===== config.mk =====
export PLATFORM = asap7
export DESIGN_NAME = mips_cpu_hilo_muldiv_flat
export DESIGN_NICKNAME = d
export VERILOG_FILES = /design/src/rtl/mips_cpu_hilo_muldiv_pkg.sv /design/src/rtl/mips_cpu_hilo_muldiv_if.sv /design/src/rtl/mips_cpu_muldiv_step.sv /design/src/rtl/mips_cpu_hilo_muldiv.sv /design/src/flat_wrapper.sv
export SDC_FILE = /design/constraint.sdc
export NUM_CORES = 1
export LEC_CHECK = 0
export CAP_MARGIN = 20
export CORE_AREA = 3 3 28.3 28.5
export CORNER = TC
export DETAILED_ROUTE_END_ITERATION = 6
export DIE_AREA = 0 0 31.3 31.5
export DONT_BUFFER_PORTS = 1
export GPL_TIMING_DRIVEN = 0
export PLACE_DENSITY_LB_ADDON = 0.3
export SLEW_MARGIN = 20
export SYNTH_ARGS = -nofsm -noshare
export SYNTH_HDL_FRONTEND = slang
export SYNTH_HIERARCHICAL = 1
export SYNTH_MINIMUM_KEEP_SIZE = 0
export SYNTH_SLANG_ARGS = --single-unit

===== constraint.sdc =====
# times in ps, capacitances in fF
create_clock -name clk -period 1422 [get_ports clk]
set_input_delay 213.3 -clock clk [delete_from_list [all_inputs] [get_ports clk]]
set_output_delay 213.3 -clock clk [all_outputs]
set_load 2 [all_outputs]

===== src/rtl/mips_cpu_hilo_muldiv_pkg.sv =====
// Shared types and constants for the HI/LO multiply/divide unit.
package mips_cpu_pkg;
  localparam int MULDIV_WIDTH = 32;
  localparam int MULDIV_ITERS = 32;

  typedef enum logic [1:0] {
    MD_MULT  = 2'd0,
    MD_MULTU = 2'd1,
    MD_DIV   = 2'd2,
    MD_DIVU  = 2'd3
  } muldiv_op_t;

  typedef enum logic [1:0] {
    IDLE  = 2'd0,
    RUN   = 2'd1,
    FIXUP = 2'd2
  } muldiv_state_t;
endpackage


===== src/rtl/mips_cpu_hilo_muldiv_if.sv =====
// Execute-stage bus between pipeline control and the multiply/divide unit.
interface mips_cpu_hilo_muldiv_if;
  import mips_cpu_pkg::*;
  logic                    start;
  muldiv_op_t              op;
  logic [MULDIV_WIDTH-1:0] a, b, wdata;
  logic                    mthi, mtlo;
  logic                    busy, done;
  logic [MULDIV_WIDTH-1:0] hi, lo;

  modport master (output start, op, a, b, mthi, mtlo, wdata,
                  input  busy, done, hi, lo);
  modport slave  (input  start, op, a, b, mthi, mtlo, wdata,
                  output busy, done, hi, lo);
endinterface


===== src/rtl/mips_cpu_muldiv_step.sv =====
// One radix-2 iteration: shift-add multiply or restoring shift-subtract divide.
module mips_cpu_muldiv_step
  import mips_cpu_pkg::*;
(
  input  logic                      is_div_i,
  input  logic [2*MULDIV_WIDTH-1:0] acc_i,
  input  logic [MULDIV_WIDTH-1:0]   m_i,
  output logic [2*MULDIV_WIDTH-1:0] acc_o
);
  localparam int W = MULDIV_WIDTH;

  logic [W:0] sum, rem_sh, diff;

  always_comb begin
    sum    = {1'b0, acc_i[2*W-1:W]} + {1'b0, m_i};
    rem_sh = {acc_i[2*W-1:W], acc_i[W-1]};
    diff   = rem_sh - {1'b0, m_i};
    if (is_div_i) begin
      // diff[W] is the borrow: partial remainder smaller than divisor, keep it
      if (diff[W]) acc_o = {acc_i[2*W-2:0], 1'b0};
      else         acc_o = {diff[W-1:0], acc_i[W-2:0], 1'b1};
    end else begin
      if (acc_i[0]) acc_o = {sum, acc_i[W-1:1]};
      else          acc_o = {1'b0, acc_i[2*W-1:1]};
    end
  end
endmodule


===== src/rtl/mips_cpu_hilo_muldiv.sv =====
// Multi-cycle MULT/DIV sequencer owning HI/LO.
// MIPS_CPU_MULDIV_FAST_MUL_EN: single-cycle combinational multiply.
module mips_cpu_hilo_muldiv
  import mips_cpu_pkg::*;
#(
  parameter int WIDTH = MULDIV_WIDTH
) (
  input  logic                   clk,
  input  logic                   reset_n,
  mips_cpu_hilo_muldiv_if.slave  bus
);
  muldiv_state_t      state_q, state_d;
  muldiv_op_t         op_q, op_d;
  logic [5:0]         cnt_q, cnt_d;
  logic [WIDTH-1:0]   ma_q, ma_d, mb_q, mb_d, a_q, a_d;
  logic [WIDTH-1:0]   hi_q, hi_d, lo_q, lo_d;
  logic               sa_q, sa_d, sb_q, sb_d, done_q, done_d;
  logic [2*WIDTH-1:0] acc_q, acc_d, acc_step, prod;
  logic [WIDTH-1:0]   ma_in, mb_in, quo, rem;
  logic               sgn_in, is_div;

  assign sgn_in = (bus.op == MD_MULT) || (bus.op == MD_DIV);
  assign ma_in  = (sgn_in && bus.a[WIDTH-1]) ? -bus.a : bus.a;
  assign mb_in  = (sgn_in && bus.b[WIDTH-1]) ? -bus.b : bus.b;
  assign is_div = (op_q == MD_DIV) || (op_q == MD_DIVU);

  // Sign flags are only set for signed ops, so unsigned ops skip fixup naturally.
  assign prod = (sa_q ^ sb_q) ? -acc_q : acc_q;
  assign quo  = (sa_q ^ sb_q) ? -acc_q[WIDTH-1:0] : acc_q[WIDTH-1:0];
  assign rem  = sa_q ? -acc_q[2*WIDTH-1:WIDTH] : acc_q[2*WIDTH-1:WIDTH];

  mips_cpu_muldiv_step u_step (
    .is_div_i (is_div),
    .acc_i    (acc_q),
    .m_i      (is_div ? mb_q : ma_q),
    .acc_o    (acc_step)
  );

  always_comb begin
    state_d = state_q;
    op_d    = op_q;
    cnt_d   = cnt_q;
    ma_d    = ma_q;
    mb_d    = mb_q;
    a_d     = a_q;
    sa_d    = sa_q;
    sb_d    = sb_q;
    acc_d   = acc_q;
    hi_d    = hi_q;
    lo_d    = lo_q;
    done_d  = 1'b0;
    case (state_q)
      IDLE: begin
        if (bus.mthi) hi_d = bus.wdata;
        if (bus.mtlo) lo_d = bus.wdata;
        if (bus.start) begin
          op_d    = bus.op;
          sa_d    = sgn_in & bus.a[WIDTH-1];
          sb_d    = sgn_in & bus.b[WIDTH-1];
          ma_d    = ma_in;
          mb_d    = mb_in;
          a_d     = bus.a;
          cnt_d   = '0;
          // Divide shifts the dividend out of the low half; multiply shifts the multiplier.
          acc_d   = bus.op[1] ? {{WIDTH{1'b0}}, ma_in} : {{WIDTH{1'b0}}, mb_in};
          state_d = RUN;
        end
      end
      RUN: begin
        acc_d = acc_step;
        cnt_d = cnt_q + 6'd1;
        if (cnt_q == 6'(MULDIV_ITERS - 1)) state_d = FIXUP;
`ifdef MIPS_CPU_MULDIV_FAST_MUL_EN
        if (!is_div) begin
          acc_d   = {{WIDTH{1'b0}}, ma_q} * {{WIDTH{1'b0}}, mb_q};
          state_d = FIXUP;
        end
`endif
      end
      FIXUP: begin
        if (!is_div) begin
          hi_d = prod[2*WIDTH-1:WIDTH];
          lo_d = prod[WIDTH-1:0];
        end else if (mb_q == '0) begin
          hi_d = a_q;
          lo_d = '1;
        end else begin
          hi_d = rem;
          lo_d = quo;
        end
        done_d  = 1'b1;
        state_d = IDLE;
      end
      default: state_d = IDLE;
    endcase
  end

  always_ff @(posedge clk or negedge reset_n) begin
    if (!reset_n) begin
      state_q <= IDLE;
      op_q    <= MD_MULT;
      cnt_q   <= '0;
      ma_q    <= '0;
      mb_q    <= '0;
      a_q     <= '0;
      sa_q    <= 1'b0;
      sb_q    <= 1'b0;
      acc_q   <= '0;
      hi_q    <= '0;
      lo_q    <= '0;
      done_q  <= 1'b0;
    end else begin
      state_q <= state_d;
      op_q    <= op_d;
      cnt_q   <= cnt_d;
      ma_q    <= ma_d;
      mb_q    <= mb_d;
      a_q     <= a_d;
      sa_q    <= sa_d;
      sb_q    <= sb_d;
      acc_q   <= acc_d;
      hi_q    <= hi_d;
      lo_q    <= lo_d;
      done_q  <= done_d;
    end
  end

  assign bus.busy = (state_q != IDLE);
  assign bus.done = done_q;
  assign bus.hi   = hi_q;
  assign bus.lo   = lo_q;
endmodule


===== src/flat_wrapper.sv =====
// flat-port wrapper written by rule: the top's interface ports become plain ports
module mips_cpu_hilo_muldiv_flat import mips_cpu_pkg::*;
#(
  parameter int WIDTH = MULDIV_WIDTH
)
  (clk, reset_n, bus_start, bus_op, bus_a, bus_b, bus_mthi, bus_mtlo, bus_wdata, bus_busy, bus_done, bus_hi, bus_lo);
  mips_cpu_hilo_muldiv_if bus_i ();
  input  logic clk;
  input  logic reset_n;
  input wire logic [$bits(bus_i.start)-1:0] bus_start;
  input wire logic [$bits(bus_i.op)-1:0] bus_op;
  input wire logic [$bits(bus_i.a)-1:0] bus_a;
  input wire logic [$bits(bus_i.b)-1:0] bus_b;
  input wire logic [$bits(bus_i.mthi)-1:0] bus_mthi;
  input wire logic [$bits(bus_i.mtlo)-1:0] bus_mtlo;
  input wire logic [$bits(bus_i.wdata)-1:0] bus_wdata;
  output wire logic [$bits(bus_i.busy)-1:0] bus_busy;
  output wire logic [$bits(bus_i.done)-1:0] bus_done;
  output wire logic [$bits(bus_i.hi)-1:0] bus_hi;
  output wire logic [$bits(bus_i.lo)-1:0] bus_lo;
  assign bus_i.start = bus_start;
  assign bus_i.op = bus_op;
  assign bus_i.a = bus_a;
  assign bus_i.b = bus_b;
  assign bus_i.mthi = bus_mthi;
  assign bus_i.mtlo = bus_mtlo;
  assign bus_i.wdata = bus_wdata;
  assign bus_busy = bus_i.busy;
  assign bus_done = bus_i.done;
  assign bus_hi = bus_i.hi;
  assign bus_lo = bus_i.lo;
  mips_cpu_hilo_muldiv #(.WIDTH(WIDTH)) u_core (.clk(clk), .reset_n(reset_n), .bus(bus_i));
endmodule

==> results of run 1 <==
## through the flow
| step | area [um^2] | worst slack, ps | std cells | hold slack (ps) |
|---|---|---|---|---|
| after global routing | 371 | 683 | 3262 | 68.2 |
| after CTS | 370 | 714 | 3260 | 65.7 |
| after detailed placement | 365 | 717 | 3236 | 66.0 |
| after global placement | 365 | 721 | 3236 | 65.4 |
| after floorplan | 358 | 816 | 3003 | 63.9 |
| final | 371 | 703 | 3262 | 66.2 |
## final timing paths
check | slack [ps] | end | cells past startpoint
worst max-delay path | 703 | u_core/acc_q[48] | 19
worst min-delay path | 66 | u_core/state_q[1] | 1
worst max register to register | 703 | u_core/acc_q[48] | 19
worst min register to register | 66 | u_core/state_q[1] | 1
max in group asynchronous | 1140 | u_core/bus.hi[23] | 2
min in group asynchronous | 101 | u_core/ma_q[5] | 0
## worst max-delay path: cells and delay by family (launching register included)
kind | cells | cell delay [ps]
simple gates | 2 | 54
compound gates | 8 | 278
flops | 1 | 55
buf+inv | 6 | 205
fa+ha+maj | 2 | 62
xor+xnor | 1 | 24
## registers in the layout, indices dropped and copies added (netlist names), 2 cells and up
signal and flops:
u_core/cnt_q 6, u_core/bus.lo 32, u_core/a_q 31, u_core/ma_q 32, u_core/state_q 2, u_core/bus.hi 32
u_core/acc_q 64, u_core/mb_q 32
## cell usage in the layout, fill, tap and decap left out, types with 8 or more instances in the layout
cell / count
OA31x2: 17
OA222x2: 16
AOI21x1: 56
AND5x1: 15
OR3x1: 83
BUFx2: 190
BUFx16f: 12
AO221x1: 32
OA211x2: 70
AO222x2: 11
AND4x1: 78
AOI211x1: 19
DFFASRHQNx1: 235
OAI21x1: 40
AO21x1: 302
XNOR2x1: 8
AOI22x1: 28
MAJx2: 57
TIEHIx1: 235
INVx1: 236
AO32x1: 40
OR4x1: 41
XNOR2x2: 244
BUFx3: 8
OR2x2: 63
NOR2x1: 103
AND2x2: 241
OA21x2: 145
NAND2x1: 145
XOR2x2: 61
AND3x1: 121
## logic make-up after synthesis
family                     synth area share
and+or+nand+nor                       0.239
AOI/OAI and AO/OA                     0.262
buffers and inverters                0.0747
xor gates and xnor gates              0.145
DFF                                   0.256
adders and majority gates            0.0231
other                              0.000126
## area by class of cell
class	instances	area share
Clock inverter	7	0.00161
Sequential cell	235	0.240
Tie cell	235	0.0277
Multi-Input combinational cell	2091	0.627
Timing Repair Buffer	2	0.00236
Tap cell	233	0.0183
Buffer	206	0.0422
Inverter	236	0.0278
Clock buffer	17	0.0129
## where the power goes
group | leakage, nW | switching (mW) | total [mW] | internal [mW]
Sequential | 41.4 | 0.0920 | 0.424 | 0.332
Clock | 8.16 | 0.0713 | 0.145 | 0.0735
Combinational | 217 | 0.960 | 1.97 | 1.01
Total | 267 | 1.12 | 2.54 | 1.41
## layer usage
metal	vias up	global-route usage	share of wire
M1	9907	-	-
M2	15700	0.279	0.29
M3	3292	0.256	0.47
M4	332	0.0604	0.20
M5	16	0.0256	0.036
M6	0	0	0.00072
M7	-	0	0
==> flow_summary.ini, run 1 <==
[timing]
tightest_slew_ps = 214
finalCritPeriodShare = 0.505
hold_violations = 0
clock_skew_ps = 8.57
rsz0062_at_grt = false
tns_ps = 0
slew_headroom = 0.330
max_freq_ghz = 1.39
drv_slew = 0
min_period_ps = 719
setup_viol = 0

[die]
die_y_um = 31.5
die_w_um = 31.3
core_area_um2 = 635
dieArea_um2 = 986
start_util = 0.548
std_cell_rows = 93
io_pins = 169

[global_route]
grt_pass1_vias = 24700
grt-ovfl-total = 0
gr-usage-all-layers = 0.127
grt_max_degree = 236
grt_first_pass_wirelength_mm = 15.6

[route]
wl_per_cell_um = 3.39
drc_errors = 0
wl_m2_mm = 3.25
vias_per_cell = 8.96
dr.pass1.iters = 5
wl_m3_mm = 5.19
drt_iter0_markers = 1038
via_count = 29200
ant_nets = 0
wirelength_mm = 11.1
wl_m4_mm = 2.21

[yosys]
ys.flop_type = DFFASRHQNx1
ys_warn_count = 34
syn_area_um2 = 348
synth_top_cell_by_area = DFFASRHQNx1
synth-seq-cells = 235
netlist.area_leader.share = 0.256
syn_area_per_cell_um2 = 0.126
async_flop_share = 1.00
synth.distinct_cells = 52
yosysMostFrequentCell = AO21x1
synthTopCellsByArea = DFFASRHQNx1 26%, XNOR2x2 11%, AO21x1 7.6%
ys_seq_area_frac = 0.256
synthCells = 2769
synth_commonest_cells = 302 x AO21x1, 244 x XNOR2x2, 241 x AND2x2

[worst_setup_path]
required_ps = 1484
slowest_delay_ps = 55
end_kind = flip-flop
timing.rr.start = u_core/op_q[1]
cpMostUsedCell = BUFx2
criticalPathCategory = flip-flop to flip-flop
startpoint = u_core/op_q[1]
cp_cell_sequence = BUFx2, INVx1, BUFx2, BUFx2, OA21x2, AND2x2, FAx1, INVx1, MAJx2, AO211x2, OA211x2, OAI21x1, AOI21x1, AOI21x1, BUFx6f, OR3x1, XNOR2x1, OA21x2, AO32x1
cp_data_arrival_time_ps = 781
slowest_stage = DFFASRHQNx1
cp_max_fo = 10
start_kind = flip-flop

[finish]
flow.area_growth_from_synthesis_pct = 6.69
diodes = 0
fill_cells = 3408
regArea_um2 = 89.1
fin_util = 0.585
nets = 3126
multi_input_area_um2 = 233
drive_gt1_frac = 0.391

[run_status]
status = completed

[cts]
clk_latency_ps = 86
cts_tree = done
root_buffer = BUFx8
holdBufCountCts = 0
cts.sinks = 235
clkTransAtPathRegs_ps = 18
ctsResizeCount = 0
cts_max_path_buffers = 3
htreeDepth = 1
cts-buffers-inserted = 14
postCtsSetupBuffers = 0

[pwr]
p_total_mw = 2.54
peakVddDrop_uv = 2070
power_density_nw_per_um2 = 6830
power_leakage_nw = 267

[place]
gp_congestion = 0.688
io_buffers = 0
place_hpwl_mm = 9.10

[min_path]
worst_hold_path_type = flip-flop to flip-flop
hold_path_startpoint = u_core/cnt_q[5]

[flow_run]
cap_violations = 0
No activity file was read; power rests on OpenSTA's default activity.
==> inputs of run 2 (changes only) <==
clock period = 680 ps   (was 1422 ps; I/O delays follow)
==> flow_summary.ini, run 2 (synthesized netlist as in run 1, its figures left out) <==
[die]
core_area_um2 = 635
dieArea_um2 = 986
die_y_um = 31.5
start_util = 0.548
io_pins = 169
std_cell_rows = 93
die_w_um = 31.3

[timing]
finalCritPeriodShare = 0.978
min_period_ps = 665
max_freq_ghz = 1.50
rsz0062_at_grt = false
tns_ps = 0
setup_viol = 0
clock_skew_ps = 8.37
slew_headroom = 0.351
whs_ps = 12.1
hold_violations = 0
setup_slack_ps = 15.2
tightest_slew_ps = 208
drv_slew = 0

[worst_setup_path]
cp_max_fo = 19
criticalPathCategory = flip-flop to flip-flop
required_ps = 754
start_kind = flip-flop
cp_data_arrival_time_ps = 739
end_kind = flip-flop
r2r.worst_path.cells = 19

[finish]
stdcell_count = 3267
flow.area_growth_from_synthesis_pct = 6.86
nets = 3131
fill_cells = 3412
mostFrequentLayoutCell = AO21x1
largest_reg_flops = 64
final_area_um2 = 372
diodes = 0
regMostFlops = u_core/acc_q
fin_util = 0.586
drive_gt1_frac = 0.392
final_cell_mix = 302 x AO21x1, 244 x XNOR2x2, 241 x AND2x2

[cts]
clkTransAtPathRegs_ps = 19
cts_max_path_buffers = 3
clk_latency_ps = 86
root_buffer = BUFx8
cts.sinks = 235
htreeDepth = 1
cts_tree = done
cts-buffers-inserted = 14

[pwr]
power_frac_clock = 0.057
power.switching_mw = 2.35
p_sw_frac = 0.442
peakVddDrop_uv = 4320
p_comb_frac = 0.776
pwr-share-seq = 0.167
p_total_mw = 5.32
power_density_nw_per_um2 = 14300
internal-power_mw = 2.97
power_leakage_nw = 268

[global_route]
grt_pass1_vias = 24800
gr-usage-all-layers = 0.127
grt-ovfl-total = 0
grt_first_pass_wirelength_mm = 15.6
grt_max_degree = 236

[route]
ant_nets = 0
drc_errors = 0
via_count = 29100
dr.pass1.iters = 4
drt_iter0_markers = 993
vias_per_cell = 8.90
wirelength_mm = 11.1
wl_per_cell_um = 3.38

[flow_run]
cap_violations = 0

[run_status]
status = completed

[place]
postPlaceCellArea_um2 = 365
io_buffers = 0
dp_slack_ps = -25.3
dp.cells = 3236
gp_congestion = 0.688
place_hpwl_mm = 9.10

[min_path]
worst_hold_path_type = primary input to async pin
## run 2: metal layers
metal,wire (um),vias to the layer above,share of wire,GRT usage
M7,0,-,0,0
M6,8,0,0.00072,0
M4,2190,291,0.20,0.0610
M1,-,9915,-,-
M3,5190,3105,0.47,0.256
M5,386,14,0.035,0.0259
M2,3280,15800,0.30,0.279
## run 2: final timing paths
kind	start	to	slack [ps]
worst max-delay path	u_core/op_q[1]	u_core/acc_q[33]	15
worst min-delay path	reset_n	u_core/a_q[1]	12
worst max register to register	u_core/op_q[1]	u_core/acc_q[33]	15
worst min register to register	u_core/cnt_q[5]	u_core/state_q[1]	67
max in group asynchronous	reset_n	u_core/bus.hi[23]	521
min in group clk	bus_a[7]	u_core/a_q[7]	20
## run 2: power by group through the flow
stage | Clock, mW | Sequential [mW] | Combinational, mW
floorplan | 0 | 0.838 | 3.56
global placement | 0 | 0.886 | 4.00
detailed placement | 0 | 0.890 | 4.04
CTS | 0.302 | 0.880 | 4.05
global route | 0.314 | 0.892 | 4.24
finish | 0.303 | 0.886 | 4.13
## run 2: what timing repair did
item | in CTS | in global routing
endpoints found under the hold margin | 0 | 12
setup endpoints to repair | 23 | 32
setup buffers | 2 | 3
pin swaps | 1 | 2
hold buffers | 0 | 1
gates resized for setup | 0 | 5
## run 2: layout make-up
cell class | count | area (um^2) | share of cell area
tie cells | 235 | 10.3 | 0.0276
multi-input cells | 2091 | 233 | 0.626
well taps | 233 | 6.79 | 0.0183
clock inverters | 7 | 0.598 | 0.00161
repair buffers | 8 | 1.44 | 0.00388
flip-flops and latches | 235 | 89.1 | 0.240
inverters | 236 | 10.3 | 0.0278
plain buffers | 205 | 15.7 | 0.0421
clock buffers | 17 | 4.78 | 0.0129
## run 2: worst max-delay path, cell delays in order (launching register included)
cell	delay, ps
DFFASRHQNx1	56
BUFx2	33
INVx1	28
BUFx3	48
NAND2x1	15
OA21x2	29
AND2x2	28
FAx1	29
INVx1	17
MAJx2	33
AO211x2	27
OA211x2	42
OAI21x1	32
AOI21x1	28
AO21x2	36
BUFx6f	25
AND2x4	29
OR3x1	31
OA211x2	35
AO32x1	33
